<file path="config.mk">
export PLATFORM = ihp-sg13g2
export DESIGN_NAME = station_timer_scheduler
export DESIGN_NICKNAME = d
export VERILOG_FILES = /design/src/rtl/fab_pkg.sv /design/src/rtl/rr_arbiter.sv /design/src/rtl/station_timer_scheduler.sv
export SDC_FILE = /design/constraint.sdc
export NUM_CORES = 1
export LEC_CHECK = 0
export BUFFER_PORTS_ARGS = -buffer_cell sg13g2_buf_2
export CORE_ASPECT_RATIO = 1.25
export CORE_MARGIN = 18
export CORE_UTILIZATION = 40
export CTS_CLUSTER_DIAMETER = 60
export DETAILED_ROUTE_END_ITERATION = 10
export PLACE_DENSITY_LB_ADDON = 0.25
export RECOVER_POWER = 25
export SLEW_MARGIN = 30
export SYNTH_ARGS = -nofsm -noshare
export SYNTH_HDL_FRONTEND = slang
export SYNTH_SLANG_ARGS = --single-unit
</file>
<file path="constraint.sdc">
create_clock -name clk -period 3.75 [get_ports clk]
set_input_delay 0.5625 -clock clk [delete_from_list [all_inputs] [get_ports clk]]
set_output_delay 0.5625 -clock clk [all_outputs]
set_load 0.02 [all_outputs]
</file>
<file path="src/rtl/fab_pkg.sv">
// Shared definitions for the factory station timing blocks: timer FSM states,
// default counter geometry and the 100 ms tick period.
package fab_pkg;

  typedef enum logic [1:0] {
    StIdle,
    StDelay,
    StOn,
    StDone
  } timer_state_e;

  localparam int unsigned DefCntW    = 13;
  localparam int unsigned DefOnTicks = 500;

  // Clock cycles per pulse100ms strobe, assuming a 100 MHz system clock.
  localparam int unsigned Pulse100msPeriod = 10_000_000;

endpackage

</file>
<file path="src/rtl/rr_arbiter.sv">
// Combinational round-robin arbiter: grants the first requester at or after ptr_i,
// wrapping modulo N. Output is one-hot, or all-zero when nobody requests.
module rr_arbiter #(
  parameter int unsigned N = 4,
  localparam int unsigned IdxW = (N > 1) ? $clog2(N) : 1
) (
  input  logic [N-1:0]    req_i,
  input  logic [IdxW-1:0] ptr_i,
  output logic [N-1:0]    gnt_o
);

  always_comb begin
    logic            found;
    logic [IdxW-1:0] idx;
    gnt_o = '0;
    found = 1'b0;
    idx   = '0;
    for (int unsigned k = 0; k < N; k++) begin
      idx = IdxW'((32'(ptr_i) + k) % N);
      if (!found && req_i[idx]) begin
        gnt_o[idx] = 1'b1;
        found      = 1'b1;
      end
    end
  end

endmodule

</file>
<file path="src/rtl/station_timer_scheduler.sv">
// Shares one delay-then-on timer between N_REQ stations under round-robin arbitration.
// Define STATION_TIMER_ABORT_EN to let the owner cancel by dropping its request.
module station_timer_scheduler
  import fab_pkg::*;
#(
  parameter int unsigned N_REQ    = 4,
  parameter int unsigned CNT_W    = DefCntW,
  parameter int unsigned ON_TICKS = DefOnTicks
) (
  input  logic                   clk,
  input  logic                   rst_n,
  input  logic                   pulse100ms,
  input  logic [N_REQ-1:0]       req,
  input  logic [N_REQ*CNT_W-1:0] delay_cfg,
  output logic [N_REQ-1:0]       grant,
  output logic                   on_phase,
  output logic                   busy,
  output logic [N_REQ-1:0]       done
);

  localparam int unsigned     IdxW   = $clog2(N_REQ);
  localparam logic [CNT_W-1:0] OnLoad = CNT_W'(ON_TICKS);

  timer_state_e     state_q, state_d;
  logic [N_REQ-1:0] grant_q, grant_d;
  logic [N_REQ-1:0] done_q, done_d;
  logic [CNT_W-1:0] cnt_q, cnt_d;
  logic             on_q, on_d;
  logic [IdxW-1:0]  ptr_q, ptr_d;
  logic [IdxW-1:0]  win_q, win_d;

  logic [N_REQ-1:0] arb_gnt;
  logic [IdxW-1:0]  arb_idx;
  logic [CNT_W-1:0] dly_arr [N_REQ];
  logic             req_lost;

  rr_arbiter #(
    .N (N_REQ)
  ) u_rr_arbiter (
    .req_i (req),
    .ptr_i (ptr_q),
    .gnt_o (arb_gnt)
  );

  for (genvar g = 0; g < N_REQ; g++) begin : g_dly
    assign dly_arr[g] = delay_cfg[g*CNT_W +: CNT_W];
  end

  always_comb begin
    arb_idx = '0;
    for (int unsigned i = 0; i < N_REQ; i++) begin
      if (arb_gnt[IdxW'(i)]) arb_idx = IdxW'(i);
    end
  end

`ifdef STATION_TIMER_ABORT_EN
  assign req_lost = ~|(req & grant_q);
`else
  assign req_lost = 1'b0;
`endif

  always_comb begin
    state_d = state_q;
    grant_d = grant_q;
    cnt_d   = cnt_q;
    on_d    = on_q;
    ptr_d   = ptr_q;
    win_d   = win_q;
    done_d  = '0;
    unique case (state_q)
      StIdle: begin
        if (|req) begin
          grant_d = arb_gnt;
          win_d   = arb_idx;
          cnt_d   = dly_arr[arb_idx];
          state_d = StDelay;
        end
      end
      StDelay: begin
        // Zero test on the registered count: a tick landing on zero is dropped.
        if (req_lost) begin
          state_d = StDone;
        end else if (cnt_q == '0) begin
          cnt_d   = OnLoad;
          on_d    = 1'b1;
          state_d = StOn;
        end else if (pulse100ms) begin
          cnt_d = cnt_q - CNT_W'(1);
        end
      end
      StOn: begin
        if (req_lost) begin
          on_d    = 1'b0;
          state_d = StDone;
        end else if (cnt_q == '0) begin
          on_d    = 1'b0;
          done_d  = grant_q;
          state_d = StDone;
        end else if (pulse100ms) begin
          cnt_d = cnt_q - CNT_W'(1);
        end
      end
      StDone: begin
        grant_d = '0;
        ptr_d   = (win_q == IdxW'(N_REQ - 1)) ? '0 : win_q + IdxW'(1);
        state_d = StIdle;
      end
      default: state_d = StIdle;
    endcase
  end

  always_ff @(posedge clk or negedge rst_n) begin
    if (!rst_n) begin
      state_q <= StIdle;
      grant_q <= '0;
      done_q  <= '0;
      cnt_q   <= '0;
      on_q    <= 1'b0;
      ptr_q   <= '0;
      win_q   <= '0;
    end else begin
      state_q <= state_d;
      grant_q <= grant_d;
      done_q  <= done_d;
      cnt_q   <= cnt_d;
      on_q    <= on_d;
      ptr_q   <= ptr_d;
      win_q   <= win_d;
    end
  end

  assign grant    = grant_q;
  assign on_phase = on_q;
  assign busy     = |grant_q;
  assign done     = done_q;

endmodule

</file>
# Word level (Yosys, flattened, before mapping)
# Cells that the tools add are included.
dict set report totals {
  reg_bits 28
  latchBits 0
  mem_bits_rw 0
  romBits 0
  in_bits 59
  elab_cells 101
  memories 0
}
dict set report classes {
  add_sub_neg 5
  n_mul 0
  div_mod_pow 0
  order_cmp 9
  eq_ne 8
  n_shift 0
  n_mux 46
  bitwise_logic 4
  n_reduce_logical 22
}
# operator count
set op_table {}
lappend op_table {{$mux W13} 6}
lappend op_table {{$pmux W13 S3} 1}
lappend op_table {{$mux W4} 7}
lappend op_table {{$bmux W13 S2} 1}
lappend op_table {{$mux W1} 14}
lappend op_table {{$logic_not A13 Y1} 1}
lappend op_table {{$sub A13 B1 Y13 const B} 1}
lappend op_table {{$lt A2 B3 Y1 const B} 4}
lappend op_table {{$mux W2} 6}
lappend op_table {{$or A4 B4 Y4} 3}
lappend op_table {{$reduce_and A3 Y1} 3}
lappend op_table {{$bmux W1 S2} 4}
lappend op_table {{$demux W1 S2} 4}
lappend op_table {{$ge A2 B1 Y1 const B} 4}
lappend op_table {{$ne A2 B2 Y1 const B} 4}
lappend op_table {{$pmux W2 S4} 1}
lappend op_table {{$pmux W4 S2} 1}
lappend op_table {{$reduce_or A4 Y1} 2}
lappend op_table {{$logic_and A1 B1 Y1} 7}
lappend op_table {{$eq A2 B2 Y1 const B} 3}
lappend op_table {{$add A2 B1 Y2 const B} 2}
lappend op_table {{$add A2 B2 Y2 const B} 2}
lappend op_table {{$reduce_and A2 Y1} 2}
lappend op_table {{$reduce_bool A2 Y1} 2}
lappend op_table {{7 further kinds} 9}

# Depth between registers and ports, before layout
dict set report depth {
  ltp_word 21
  ltp_mapped 9
  ltp_nobuf 6
}

# Cells and area by module
# A second synthesis with hierarchy kept.
dict set report hier_totals {
  hier_cells 282
  area_unflattened_um2 3845.8
}
# mod instances cells_per_inst area_each_um2 seq_area_each_um2
set by_module_without_submodules {}
lappend by_module_without_submodules {station_timer_scheduler 1 260 3666.2 1371.7}
lappend by_module_without_submodules {rr_arbiter 1 22 179.6 0.0}

# Worst setup path before layout
# OpenSTA, ideal clock, no wires.
dict set report synth_timing {
  path_type {input -> register}
  startpoint {input port req[2]}
  endpoint {register cnt_q[9]}
  setup_ps 122
  arrival_ps 1464
  t_required_ps 3628
  setup_slack_ps 2164
  cell_stages 9
  cell_sequence {buf_8 > mux2_1 > nand2_1 > and3_1 > buf_4 > buf_16 > mux2_1 > a221oi_1 > o21ai_1}
}
dict set report synth_via {
  elab_chain_len 21
  word_cells_on_any_way 36
}
# element line
set synth_rtl {}
lappend synth_rtl {{start, declared} station_timer_scheduler.sv:13} ;# input logic [N_REQ-1:0] req,
lappend synth_rtl {{$bmux W1 S2} rr_arbiter.sv:20} ;# if (!found && req_i[idx]) begin
lappend synth_rtl {{$mux W1 (not written as such)} rr_arbiter.sv:20}
lappend synth_rtl {{$mux W1} rr_arbiter.sv:20}
lappend synth_rtl {{$logic_not A1 Y1} rr_arbiter.sv:20}
lappend synth_rtl {{$logic_and A1 B1 Y1} rr_arbiter.sv:20}
lappend synth_rtl {{$mux W1} rr_arbiter.sv:20}
lappend synth_rtl {{$logic_not A1 Y1} rr_arbiter.sv:20}
lappend synth_rtl {{$logic_and A1 B1 Y1} rr_arbiter.sv:20}
lappend synth_rtl {{[... 3 more ...]} --}
lappend synth_rtl {{$mux W4} rr_arbiter.sv:20}
lappend synth_rtl {{$mux W1} station_timer_scheduler.sv:52} ;# if (arb_gnt[IdxW'(i)]) arb_idx = IdxW'(i);
lappend synth_rtl {{$mux W2 (2 in a row)} station_timer_scheduler.sv:52}
lappend synth_rtl {{$not A2 Y3 (not written as such)} station_timer_scheduler.sv:75} ;# cnt_d = dly_arr[arb_idx];
lappend synth_rtl {{$bmux W13 S2} station_timer_scheduler.sv:75}
lappend synth_rtl {{$mux W13 (not written as such) (2 in a row)} station_timer_scheduler.sv:75}
lappend synth_rtl {{$mux W13} station_timer_scheduler.sv:72} ;# if (|req) begin
lappend synth_rtl {{$pmux W13 S3} station_timer_scheduler.sv:70} ;# unique case (state_q)
lappend synth_rtl {{end signal, assigned} station_timer_scheduler.sv:125} ;# cnt_q <= cnt_d;
lappend synth_rtl {{end, declared} station_timer_scheduler.sv:27} ;# logic [CNT_W-1:0] cnt_q, cnt_d;
# Several ways; a longest one is shown, not always the timed one. The select of a mux whose other input is x is not followed.
# A chain may end at the register's enable or synchronous reset.

# Worst setup path after layout
# Same ends and word-level chain as after synthesis.

==> results.md <==
Outcome:
- The run finished with clean final reports.

Global route:
- The maximum number of pins on one net before global-route repair is 9.
- The total global routing overflow is 0.
- The all-layer global routing usage is 6.94%.
- The number of antenna violations at the first check in global routing came to 0.
- The Metal2 layer usage reported by global route is 18.5%.
- The layer carrying the most global-route usage is Metal2.
- In the global route stage, Metal4 resource usage came out at 0.207%.
- The fraction of Metal3 tracks used by global routing is 10.2%.
- The number of global-route vias before repair is 2228.
- The first-pass GRT wire length is 14.3 mm.

Clock network:
- The clock transition at the registers of the reported paths is 0.05 ns.
- The quantity of gates resized following cts is 0.
- Post-CTS timing repair inserted 0 buffers for setup.
- The CTS tree is built.
- The number of hold-repair buffers added at the cts stage is 0.
- The level count of the clock H-tree is 2.
- The buffer cell driving the clock tree root is buf_4.
- The worst-case clock buffer depth is 2.
- For the worst-skew pair, the clock arrives at the later sink with an insertion delay of 0.20 ns.
- The number of clock buffers inserted by TritonCTS is 5.
- The count of clock tree sinks is 28.

Power:
- The power per unit of standard cell area is 149 nW/µm².
- In this run the static leakage power is 0.317 µW.
- The worst ir drop on vdd is 2.72 mV.

STA:
- After layout, the worst path uses 52.0% of the clock period.
- Setup repair after global routing left no endpoint under its margin.
- The max-fanout violation count is 0.
- Headroom to the max-slew limit came out at 72.6%.
- The number of pins with negative max-slew slack in the final report is 0.
- The count of final hold-check violations is 0.
- The clock tree skew after final layout is 0.00628 ns.
- Based on the critical path, the design can be clocked at up to 513 MHz.
- The final number of setup-violating endpoints is 0.
- The worst path in the final design needs a cycle of 1.95 ns, including I/O delays and setup.
- For the final routed database, the setup TNS stands at 0 ns.
- The actual transition at the worst max-transition pin is 0.687 ns.
- The worst path meets setup with 1.80 ns of slack.

Setup path:
- Across all register-to-register paths, the minimum setup slack is 1.92 ns.
- STA classifies the critical path endpoint as a flip-flop.
- The startpoint identified for the worst register-to-register timing path is ptr_q[1].
- Data on the critical path arrives at its endpoint at 2.03 ns.
- The most critical setup path has its startpoint at req[2].
- The startpoint type of the worst setup path is an input port.
- The highest fanout seen on the critical path is 7.
- At the worst endpoint, the required time is 3.83 ns.
- The category of the critical setup timing path is in -> reg.

Hold path:
- The path class of the tightest hold or removal check is reg -> reg.
- The worst hold path begins at win_q[0].

Synthesis:
- Of the total synthesized cell area, the portion taken by XOR and XNOR cells is 1.12%.
- The share of cell area taken by muxes after synthesis is 6.99%.
- By area, the combinational part of the netlist is dominated by simple AND/OR/NAND/NOR gates.
- The synthesized netlist contains 34 unique library cells.
- The average instance area after synthesis is 14.1 µm².
- Summing the areas of all compound-gate instances in the mapped netlist gives 23.2% of the synthesized area.
- The number of nets handed over by synthesis was 336.
- The register bit total from synthesis is 28.
- dfrbpq_1 takes more of the synthesized area than any other cell.
- The top cell type's share of synthesized area is 35.2%.
- By area the synthesized netlist is led by dfrbpq_1 (35%), o21ai_1 (8.4%), mux2_1 (7.0%).
- Summing every instance area after synthesis gives 3890 µm².
- The total number of yosys warnings is 1.
- The sequential share of the synthesized area is 35.2%.
- The number of standard cells after synthesis is 277.
- The area share of and/or/nand/nor cells after synthesis is 24.8%.
- The top flip-flop cell by instance count after synthesis is dfrbpq_1.

Finish:
- The net count of the finished layout is 414.
- The repair_antennas step left the layout with diodes totalling 0.
- The library cell used most frequently in the layout, excluding fill and tap cells, is buf_2.
- Cells with a size suffix above 1 make up 22.4% of the layout.
- Once layout is done, the placed cells without fillers occupy 4500 µm².
- The synthesis-to-finish area growth is 15.6%.
- In the layout the commonest cells are buf_2 (67), o21ai_1 (36), dfrbpq_1 (28).

Floorplanning:
- The core area is 9300 µm².
- The die boundary width is 124 µm.
- The number of tapcells is 0.
- The number of I/O pins is 69.
- The initial standard-cell utilization of the core is 41.9%.
- The die is 146 µm tall.
- The die covers 18200 µm².
- The number of rows created at floorplan is 28.

Place:
- Timing analysis after detailed placement gives a worst setup slack of 1.61 ns.
- At the end of routability-driven placement, the weighted congestion stood at 0.534.
- Port buffering added 68 buffers.
- After legalization and detailed placement, the total HPWL measured 7.43 mm.
- The total placed instance area is 4430 µm².

Drt:
- The first detailed-routing pass took 4 iterations.
- In the routed design, unresolved DRC markers number 0.
- The final antenna-violating net count is 0.
- The number of vias in the routed layout is 2171.
- The routed length per placed instance is 25.9 µm.
- For this block, the initial DRC count from the detailed router was 145.
- In the routed layout, each cell is associated on average with a via count of 6.15.
- For this block, the routed nets add up to 9.14 mm of wire.

Flow run:
- The number of maximum-capacitance constraint violations is 0.
[layer usage]
| metal | share of wire (%) | wire (µm) |
|---|---|---|
| Metal2 | 56 | 5160 |
| Metal3 | 41 | 3760 |
| Metal4 | 2.5 | 231 |
| Metal5 | 0 | 0 |
[power by group]
group	total, µW	switching, µW	internal (µW)
logic	102	51.5	50.2
clock network	111	61.2	49.4
registers	458	21.1	437
total	671	134	537
[flip-flops by register name (all words and copies together), names as in the netlist]
name and flops:
cnt_q 13, done 4, grant 4, ptr_q 2, state_q 2, win_q 2
on_phase 1
[final cells by class]
type                    count  area, µm²
repair buffers             86        746
multi-input cells         211       2180
inverters                  23        125
fillers                   588       4800
clock buffers               5       72.6
flip-flops and latches     28       1370
[worst max-delay path, cell delays in order]
cell      delay, ns
buf_2          0.08
buf_1          0.12
mux2_1         0.13
nand2_1        0.07
and3_1         0.16
buf_1          0.22
buf_1          0.23
mux2_1         0.20
a221oi_1       0.16
o21ai_1        0.07
[cell usage after synthesis, drive strengths merged, types with 8 or more instances]
master / count
a21o: 9
nand3: 10
nor2b: 9
nand2: 20
mux2: 15
and2: 8
buf: 15
o21ai: 36
nor3: 11
a21oi: 21
dfrbpq: 28
inv: 23
nor2: 24
a221oi: 14
[worst paths after layout]
path | endpoint | cells after the start
max | cnt_q[9] | 10
min | ptr_q[0] | 1
max reg2reg | cnt_q[9] | 9
min reg2reg | ptr_q[0] | 1
max in group asynchronous | grant[3] | 3
min in group asynchronous | cnt_q[8] | 1
[cell families after synthesis]
kind of cell              after synthesis
xor gates and xnor gates                3
and+or+nand+nor                       107
buffers and inverters                  38
muxes                                  15
AOI/OAI and AO/OA                      86
DFF                                    28
[metrics by stage]
stage	power [µW]	hold slack [ns]	instances	utilization, %
floorplan	524	0.270	277	-
global placement	563	0.288	348	47.6
detailed placement	565	0.298	348	47.6
CTS	675	0.311	353	48.4
global route	701	0.331	353	48.4
finish	671	0.314	353	48.4
No activity file was read; power rests on OpenSTA's default activity.
